`config.mk`:
```
export PLATFORM = ihp-sg13g2
export DESIGN_NAME = fetch_dispatch_unit
export DESIGN_NICKNAME = d
export VERILOG_FILES = /design/src/rtl/cpu_pkg.sv /design/src/rtl/tmo_counter.sv /design/src/rtl/fetch_dispatch_unit.sv
export SDC_FILE = /design/constraint.sdc
export NUM_CORES = 1
export LEC_CHECK = 0
export ABC_AREA = 1
export BUFFER_PORTS_ARGS = -buffer_cell sg13g2_buf_2
export CAP_MARGIN = 0
export CORE_MARGIN = 20
export CORE_UTILIZATION = 45
export CTS_CLUSTER_SIZE = 7
export DETAILED_ROUTE_END_ITERATION = 16
export HOLD_SLACK_MARGIN = 0.1
export PLACE_DENSITY = 0.81
export SYNTH_ARGS = -nofsm -noshare
export SYNTH_HDL_FRONTEND = slang
export SYNTH_SLANG_ARGS = --single-unit
```
`constraint.sdc`:
```
create_clock -name clock -period 3.6 [get_ports clock]
set_clock_uncertainty 0.15 [all_clocks]
set_input_delay 0.72 -clock clock [delete_from_list [all_inputs] [get_ports clock]]
set_output_delay 0.72 -clock clock [all_outputs]
set_load 0.05 [all_outputs]
```
`src/rtl/cpu_pkg.sv`:
```
// Shared types and constants for the fetch/dispatch controller.
// Latency: n/a (declarations only).
// Backpressure: n/a.
package cpu_pkg;

    typedef enum logic [2:0] {
        ST_IDLE,
        ST_ADDR,
        ST_MEMRD,
        ST_LOADIR,
        ST_DECODE,
        ST_DISPATCH,
        ST_WAIT,
        ST_HALTED
    } state_t;

    // Native opcode encoding. A wider OPC_W on the controller treats any
    // opcode with bits set above this width as unmapped, except all-ones,
    // which is always HALT.
    localparam int OPC_W_DEF = 4;
    typedef logic [OPC_W_DEF-1:0] opc_t;

    localparam opc_t OPC_ALU   = 4'h0;
    localparam opc_t OPC_ALUI  = 4'h1;
    localparam opc_t OPC_MOV   = 4'h2;
    localparam opc_t OPC_MOVI  = 4'h3;
    localparam opc_t OPC_STORE = 4'h4;
    localparam opc_t OPC_LOAD  = 4'h5;
    localparam opc_t OPC_HALT  = 4'hF;

    // Execution channel index; CH_NONE marks an opcode with no channel.
    typedef logic [2:0] ch_t;
    localparam ch_t CH_ALU   = 3'd0;
    localparam ch_t CH_ALUI  = 3'd1;
    localparam ch_t CH_MOV   = 3'd2;
    localparam ch_t CH_MOVI  = 3'd3;
    localparam ch_t CH_STORE = 3'd4;
    localparam ch_t CH_LOAD  = 3'd5;
    localparam ch_t CH_NONE  = 3'd7;

    function automatic ch_t opc2ch(input opc_t opc);
        ch_t ch;
        ch = CH_NONE;
        case (opc)
            OPC_ALU:   ch = CH_ALU;
            OPC_ALUI:  ch = CH_ALUI;
            OPC_MOV:   ch = CH_MOV;
            OPC_MOVI:  ch = CH_MOVI;
            OPC_STORE: ch = CH_STORE;
            OPC_LOAD:  ch = CH_LOAD;
            default:   ch = CH_NONE;
        endcase
        return ch;
    endfunction

endpackage

```
`src/rtl/tmo_counter.sv`:
```
// Per-state watchdog: counts cycles spent in a guarded state.
// Latency: expired is combinational on the (2^TMO_W-1)-th enabled cycle.
// Backpressure: none; clear has priority over enable.
// Ports: clock/reset, clear (state entry), enable (in guarded state), expired.
module tmo_counter #(
    parameter int TMO_W = 8
) (
    input  logic clock,
    input  logic reset,
    input  logic clear,
    input  logic enable,
    output logic expired
);

    // cnt_q holds the number of guarded cycles already completed, so the
    // cycle in which cnt_q == 2^TMO_W-2 is the last one allowed.
    localparam logic [TMO_W-1:0] LAST = TMO_W'((1 << TMO_W) - 2);

    logic [TMO_W-1:0] cnt_q;

    always_ff @(posedge clock or posedge reset) begin
        if (reset) begin
            cnt_q <= '0;
        end else if (clear) begin
            cnt_q <= '0;
        end else if (enable && (cnt_q != LAST)) begin
            cnt_q <= cnt_q + 1'b1;
        end
    end

    assign expired = enable && (cnt_q == LAST);

endmodule

```
`src/rtl/fetch_dispatch_unit.sv`:
```
// Fetch/decode sequencer that hands each instruction to one execution channel.
// Latency: ADDR 1 + MEMRD until MFC + LOADIR 1 + DECODE 1 + DISPATCH 1 + WAIT until done.
// Backpressure: holds in MEMRD/WAIT until MFC/done; gives up after 2^TMO_W-1 cycles.
// Ports: start/run_mode/stop control, opcode + MFC + fsm_done status in;
//        bus/memory enables, one-hot fsm_start, busy/halted, sticky errors,
//        retired-instruction count out. All outputs are registered.
module fetch_dispatch_unit
    import cpu_pkg::*;
#(
    parameter int NUM_CH = 6,
    parameter int OPC_W  = 4,
    parameter int TMO_W  = 8,
    parameter int CNT_W  = 16
) (
    input  logic              clock,
    input  logic              reset,
    input  logic              start,
    input  logic              run_mode,
    input  logic              stop,
    input  logic [OPC_W-1:0]  opcode,
    input  logic              MFC,
    input  logic [NUM_CH-1:0] fsm_done,
    output logic              EN,
    output logic              R_W,
    output logic              pc_out_en,
    output logic              pc_increment_en,
    output logic              MAR_address_in_en,
    output logic              MDR_bus_data_out_en,
    output logic              IR_in_en,
    output logic [NUM_CH-1:0] fsm_start,
    output logic              busy,
    output logic              halted,
    output logic              err_illegal,
    output logic              err_timeout,
    output logic [CNT_W-1:0]  instr_count
);

    state_t            state_q, state_d, after_retire;
    ch_t               ch_dec;
    logic [31:0]       opc_ext;
    logic [NUM_CH-1:0] dec_sel, sel_q;
    logic              is_halt, is_mapped, done_hit;
    logic              stop_q, stop_seen, busy_now;
    logic              start_acc, retire, illegal, tmo_fire;
    logic              tmo_clear, tmo_en, tmo_expired;

    // ---------------- opcode decode ----------------
    assign opc_ext = 32'(opcode);
    assign is_halt = (opcode == {OPC_W{1'b1}});

    always_comb begin
        ch_dec = CH_NONE;
        if (opc_ext[31:OPC_W_DEF] == '0) begin
            ch_dec = opc2ch(opc_ext[OPC_W_DEF-1:0]);
        end
        dec_sel = '0;
        for (int i = 0; i < NUM_CH; i++) begin
            if ((ch_dec != CH_NONE) && (int'(ch_dec) == i)) begin
                dec_sel[i] = 1'b1;
            end
        end
    end

    assign is_mapped = |dec_sel;
    // Only the dispatched channel can retire the instruction.
    assign done_hit  = |(fsm_done & sel_q);

    // ---------------- stop latch ----------------
    assign busy_now  = (state_q != ST_IDLE) && (state_q != ST_HALTED);
    // A stop raised in the retiring cycle itself must also end the run.
    assign stop_seen = stop_q | (stop & busy_now);
    assign after_retire = (run_mode && !stop_seen) ? ST_ADDR : ST_IDLE;

    // ---------------- next state ----------------
    always_comb begin
        state_d   = state_q;
        start_acc = 1'b0;
        retire    = 1'b0;
        illegal   = 1'b0;
        tmo_fire  = 1'b0;
        case (state_q)
            ST_IDLE, ST_HALTED: begin
                if (start) begin
                    state_d   = ST_ADDR;
                    start_acc = 1'b1;
                end
            end
            ST_ADDR:   state_d = ST_MEMRD;
            ST_MEMRD: begin
                if (MFC) begin
                    state_d = ST_LOADIR;
                end else if (tmo_expired) begin
                    state_d  = ST_IDLE;
                    tmo_fire = 1'b1;
                end
            end
            ST_LOADIR: state_d = ST_DECODE;
            ST_DECODE: begin
                if (is_halt) begin
                    state_d = ST_HALTED;
                    retire  = 1'b1;
                end else if (is_mapped) begin
                    state_d = ST_DISPATCH;
                end else begin
                    // Unmapped opcode: flag it and retire without executing.
                    illegal = 1'b1;
                    retire  = 1'b1;
                    state_d = after_retire;
                end
            end
            ST_DISPATCH: state_d = ST_WAIT;
            ST_WAIT: begin
                if (done_hit) begin
                    retire  = 1'b1;
                    state_d = after_retire;
                end else if (tmo_expired) begin
                    state_d  = ST_IDLE;
                    tmo_fire = 1'b1;
                end
            end
            default: state_d = ST_IDLE;
        endcase
    end

    // ---------------- watchdog ----------------
    assign tmo_clear = (state_d != state_q);
    assign tmo_en    = (state_q == ST_MEMRD) || (state_q == ST_WAIT);

    tmo_counter #(
        .TMO_W   (TMO_W)
    ) u_tmo (
        .clock   (clock),
        .reset   (reset),
        .clear   (tmo_clear),
        .enable  (tmo_en),
        .expired (tmo_expired)
    );

    // ---------------- state and bookkeeping ----------------
    always_ff @(posedge clock or posedge reset) begin
        if (reset) begin
            state_q     <= ST_IDLE;
            sel_q       <= '0;
            stop_q      <= 1'b0;
            instr_count <= '0;
            err_illegal <= 1'b0;
            err_timeout <= 1'b0;
        end else begin
            state_q <= state_d;
            if (state_q == ST_DECODE) begin
                sel_q <= dec_sel;
            end
            if (state_d == ST_IDLE) begin
                stop_q <= 1'b0;
            end else if (stop && busy_now) begin
                stop_q <= 1'b1;
            end
            if (retire) begin
                instr_count <= instr_count + 1'b1;
            end
            if (start_acc) begin
                err_illegal <= 1'b0;
                err_timeout <= 1'b0;
            end else begin
                if (illegal)  err_illegal <= 1'b1;
                if (tmo_fire) err_timeout <= 1'b1;
            end
        end
    end

    // Outputs are decoded from the next state and registered, so each one
    // lines up exactly with the state it belongs to and never glitches.
    always_ff @(posedge clock or posedge reset) begin
        if (reset) begin
            EN                  <= 1'b0;
            R_W                 <= 1'b0;
            pc_out_en           <= 1'b0;
            pc_increment_en     <= 1'b0;
            MAR_address_in_en   <= 1'b0;
            MDR_bus_data_out_en <= 1'b0;
            IR_in_en            <= 1'b0;
            fsm_start           <= '0;
            busy                <= 1'b0;
            halted              <= 1'b0;
        end else begin
            EN                  <= (state_d == ST_MEMRD);
            R_W                 <= (state_d == ST_MEMRD);
            pc_out_en           <= (state_d == ST_ADDR);
            MAR_address_in_en   <= (state_d == ST_ADDR);
            pc_increment_en     <= (state_d == ST_LOADIR);
            MDR_bus_data_out_en <= (state_d == ST_LOADIR);
            IR_in_en            <= (state_d == ST_LOADIR);
            // DISPATCH is only entered from DECODE, where dec_sel is live.
            fsm_start           <= (state_d == ST_DISPATCH) ? dec_sel : '0;
            busy                <= (state_d != ST_IDLE) && (state_d != ST_HALTED);
            halted              <= (state_d == ST_HALTED);
        end
    end

endmodule
```
After elaboration in Yosys (flattened, before gate mapping)
Cells that the tools add are included.

operators by class
  $add $sub $neg = 2
  eq/ne operators = 29
  multiplexer cells = 36
  bitwise operators = 3
  reductions and logical operators = 27

operators by type and width
  kind                                                              count
  3-bit == test (second input constant)                             10
  1-bit two-way mux                                                 23
  3-bit case mux with 7 select lines                                1
  3-bit two-way mux                                                 6
  3-bit case mux with 6 select lines                                1
  16-bit by 1-bit adder with 16-bit output (second input constant)  1
  8-bit two-way mux                                                 2
  3-bit by 2-bit == test with 1-bit output (second input constant)  5
  1-bit logical AND                                                 12
  6-bit OR reduction                                                2
  3-bit zero test                                                   3
  3-bit != test (second input constant)                             3
  8-bit by 1-bit adder with 8-bit output (second input constant)    1
  4-bit by 2-bit == test with 1-bit output (second input constant)  2
  4-bit by 3-bit == test with 1-bit output (second input constant)  2
  8-bit == test (second input constant)                             1
  8-bit != test (second input constant)                             1
  2-bit nonzero test                                                4
  6-bit AND                                                         1
  3-bit by 1-bit == test with 1-bit output (second input constant)  2
  6-bit two-way mux                                                 1
  3-bit nonzero test                                                2
  4-bit by 1-bit == test with 1-bit output (second input constant)  1
  4-bit == test (second input constant)                             1
  other kinds (8)                                                   9

storage, ports and cells
  register bits after elaboration = 47
  input bits = 16
  output and inout bits = 33
  logic and storage cells = 110

Longest topological paths before layout
  word-level depth = 12
  gate-level depth with buffers = 11
  gate-level depth less buffers = 11

Modules after synthesis
A second synthesis with hierarchy kept.

second synthesis, totals
  cells, all modules = 258
  area, all modules = 4136.8 µm²

by module, submodules not included
  module               times used  cells each  area an instance (µm²)  sequential area each (µm²)
  fetch_dispatch_unit  1           192         3258.7                  1910.6
  tmo_counter          1           66          878.2                   391.9

Worst setup path after synthesis
OpenSTA, ideal clock, no wires.

  kind = input to register
  start = input fsm_done[2]
  end = register instr_count[15]
  setup time = 0.121 ns
  arrival time = 1.412 ns
  required time = 3.329 ns
  path slack = 1.917 ns
  stages = 11
  buffers on the path = 0
  cell sequence = nand2_1 nand2_1 nor2b_1 nand2_1 nand2_1 nand2_1 nand4_1 nor2_1 nand3_1 nand2_1 nand2_1

between the ends
  longest elaborated chain between the ends = 4

RTL lines
  element                             RTL line                    RTL
  start, declared                     fetch_dispatch_unit.sv:22   input logic [NUM_CH-1:0] fsm_done,
  6-bit AND                           fetch_dispatch_unit.sv:66   assign done_hit = |(fsm_done & sel_q);
  6-bit OR reduction                  fetch_dispatch_unit.sv:66
  1-bit two-way mux                   fetch_dispatch_unit.sv:113  if (done_hit) begin
  1-bit case mux with 2 select lines  fetch_dispatch_unit.sv:81   case (state_q)
  end signal, assigned                fetch_dispatch_unit.sv:159  instr_count <= instr_count + 1'b1;
  end, declared                       fetch_dispatch_unit.sv:35   output logic [CNT_W-1:0] instr_count

No other way between the ends.
A chain may end at the register's enable or synchronous reset.

Worst setup path in the final report
  start = input fsm_done[2]
  end = register instr_count[6]

The elaborated chain is that of the path after synthesis.

==> results.cfg <==
[timing]
fin_crit_sh_pct = 47.4
finalSetupViolations = 0
hold_viol_final = 0
maxSlewViolCount = 0
hold_ws_ns = 0.146
fin_ws_ns = 1.89
worst_slew_pin_slew_ns = 0.220
fin_crit_ns = 1.71
rsz0062_at_grt = no
drv_fanout = 0
setup_tns_ns = 0
max_freq_mhz = 586
max_slew_margin_pct = 91.2

[job]
cap_violations = 0

[cts]
clockRootBuffer = buf_4
cts_tree = done
cts_resized = 0
cts_buffers = 9
clkSinkCount = 47
insertion_delay_ns = 0.23
postCtsSetupBuffers = 0
cts_buffer_depth = 2
htreeDepth = 3
holdBufCountCts = 0
clk_pin_slew_ns = 0.04

[route]
drc_errors = 0
first_pass_iters = 4
wl_metal4_um = 64
routedWlPerCell_um = 22.2
vias = 1609
viasPerCell = 5.40
wl_metal2_mm = 3.58
drtIter0Drc = 103
metal3_wirelength_mm = 2.96
routed_wl_mm = 6.61
antenna_left = 0

[synth]
ys_seq_elements = 47
syn_avg_cell_area_um2 = 16.8
ys_types = 24
synthesis.nets = 254
ys_warn_count = 1
synthCells = 238
synth-seq-area-share_pct = 57.6
synth_area_um2 = 4000

[worst_setup_path]
ff2ff_setup_slack_ns = 2.13
critPathMaxFanout = 8
critPathKind = in2reg
worstPathRequired_ns = 3.56
cp.arrival_ns = 1.66
startpoint_type = input pin
endpoint_kind = flop

[cells_and_area]
final_cells = 298
layout-drive-gt1-share_pct = 23.2
fill_cells = 473
nets = 315
area_growth_pct = 14.4
final_cell_area_um2 = 4580
diodes = 0

[power]
peakVddDrop_v = 0.00339
clockPowerShare_pct = 13.6
leakage_nw = 270
power_density_nw_per_um2 = 322
switching_share_pct = 28.5
p_int_w = 0.00105
switchingPower_w = 0.000420
pwr-share-seq_pct = 59.9
power_frac_comb_pct = 26.5

[placement]
dp.cells = 288
placed_area_um2 = 4440
post-place-ws_ns = 1.64
port-buffer-count = 48
gp_congestion = 0.502
hpwl_mm = 5.34

[global_routing]
grt_pass1_vias = 1630
grtUsageTotal_pct = 5.24
grt_max_degree = 9
top_usage_layer = Metal2
use_metal2_pct = 13.2
grt_antenna_before_repair = 0
metal4_usage_pct = 0
overflow = 0
grt_pass1_wl_mm = 10.1
grtUsagemetal3_pct = 8.36

[floorplanning]
fp.dieW_um = 134
fp-row-count = 24
taps = 0
start_util_pct = 46.9
dieHeight_um = 134
die-area_um2 = 18000
core-area_um2 = 8530
pin_count = 49

[worst_hold_path]
hold_path.class = reg2reg

[run_status]
status = complete, no violations
## path summary, 6_finish.rpt
kind	end	cells after the start	start
hold reg to reg	instr_count[11]	1	instr_count[11]
setup / recovery	instr_count[6]	11	fsm_done[2]
max in group asynchronous	state_q[0]	5	reset
min in group asynchronous	instr_count[0]	2	reset
hold / removal	instr_count[11]	1	instr_count[11]
setup reg to reg	instr_count[6]	9	state_q[1]
## power groups by stage
stage / Sequential [W] / Clock [W] / Combinational (W)
after detailed placement: 0.000893 / 0 / 0.000397
after CTS: 0.000884 / 0.000209 / 0.000398
after global placement: 0.000891 / 0 / 0.000391
after global routing: 0.000891 / 0.000228 / 0.000426
after floorplan: 0.000956 / 0 / 0.000227
final: 0.000883 / 0.000201 / 0.000390
## layer usage
layer   part of all wire, %  vias up
Metal2                   54      680
Metal3                   45       12
Metal1                    -      917
Metal5                    0        -
Metal4                 0.97        0
## critical path: stages
cell	delay (ns)
buf_2	0.05
nand2_1	0.04
nand2_1	0.04
nor2b_1	0.04
nand2_1	0.05
nand2_1	0.07
nand2_1	0.10
buf_1	0.17
nand3_1	0.17
nor2_1	0.11
xnor2_1	0.10
## layout by cell type, fill, tap and decap left out, drive strengths merged
master and n:
nor2 25, inv 31, nand2 35, buf 65, o21ai 1, nor2b 11, nand4 6, nor4 3
a21o 7, nor3 17, nand3 16, xnor2 14, and2 1, nand2b 5, a21oi 11, xor2 3
dfrbpq 47
## kinds of logic after synthesis
| group | after synthesis | synth area share (%) |
|---|---|---|
| buf+inv | 36 | 5.54 |
| xor+xnor | 17 | 6.17 |
| flops | 47 | 57.6 |
| simple gates | 119 | 25.5 |
| compound gates | 19 | 5.22 |
## flip-flops by register name, indices dropped and copies added, names as in the netlist, 3 cells and up
name         cells
state_q          3
instr_count     16
u_tmo.cnt_q      8
fsm_start        6
sel_q            6
## Yosys cell counts
cell      number  area [µm²]
a21o_1         7        88.9
a21oi_1        9        81.6
a21oi_2        2        29.0
and2_1         1        9.07
buf_1          4        29.0
buf_2          1        9.07
buf_4          1        14.5
dfrbpq_1      47        2300
inv_1         27         147
inv_2          3        21.8
nand2_1       32         232
nand2_2        3        32.7
nand2b_1       5        45.4
nand3_1       16         145
nand4_1        6        65.3
nor2_1        23         167
nor2_2         2        21.8
nor2b_1       11        99.8
nor3_1        15         136
nor3_2         2        32.7
nor4_1         3        32.7
o21ai_1        1        9.07
xnor2_1       14         203
xor2_1         3        43.5
## stage by stage
stage | util [%] | total power [W]
final | 53.6 | 0.00147
after global routing | 53.6 | 0.00154
after CTS | 53.6 | 0.00149
after detailed placement | 52.0 | 0.00129
after global placement | 52.0 | 0.00128
after floorplan | - | 0.00118
## area by class of cell
cell class	count	area [µm²]	area share, %
Sequential cell	47	2300	50.3
Multi-Input combinational cell	155	1480	32.2
Timing Repair Buffer	56	494	10.8
Inverter	30	169	3.69
Clock buffer	9	131	2.85
Clock inverter	1	5.44	0.119
Power figures use the tool's default switching activity.
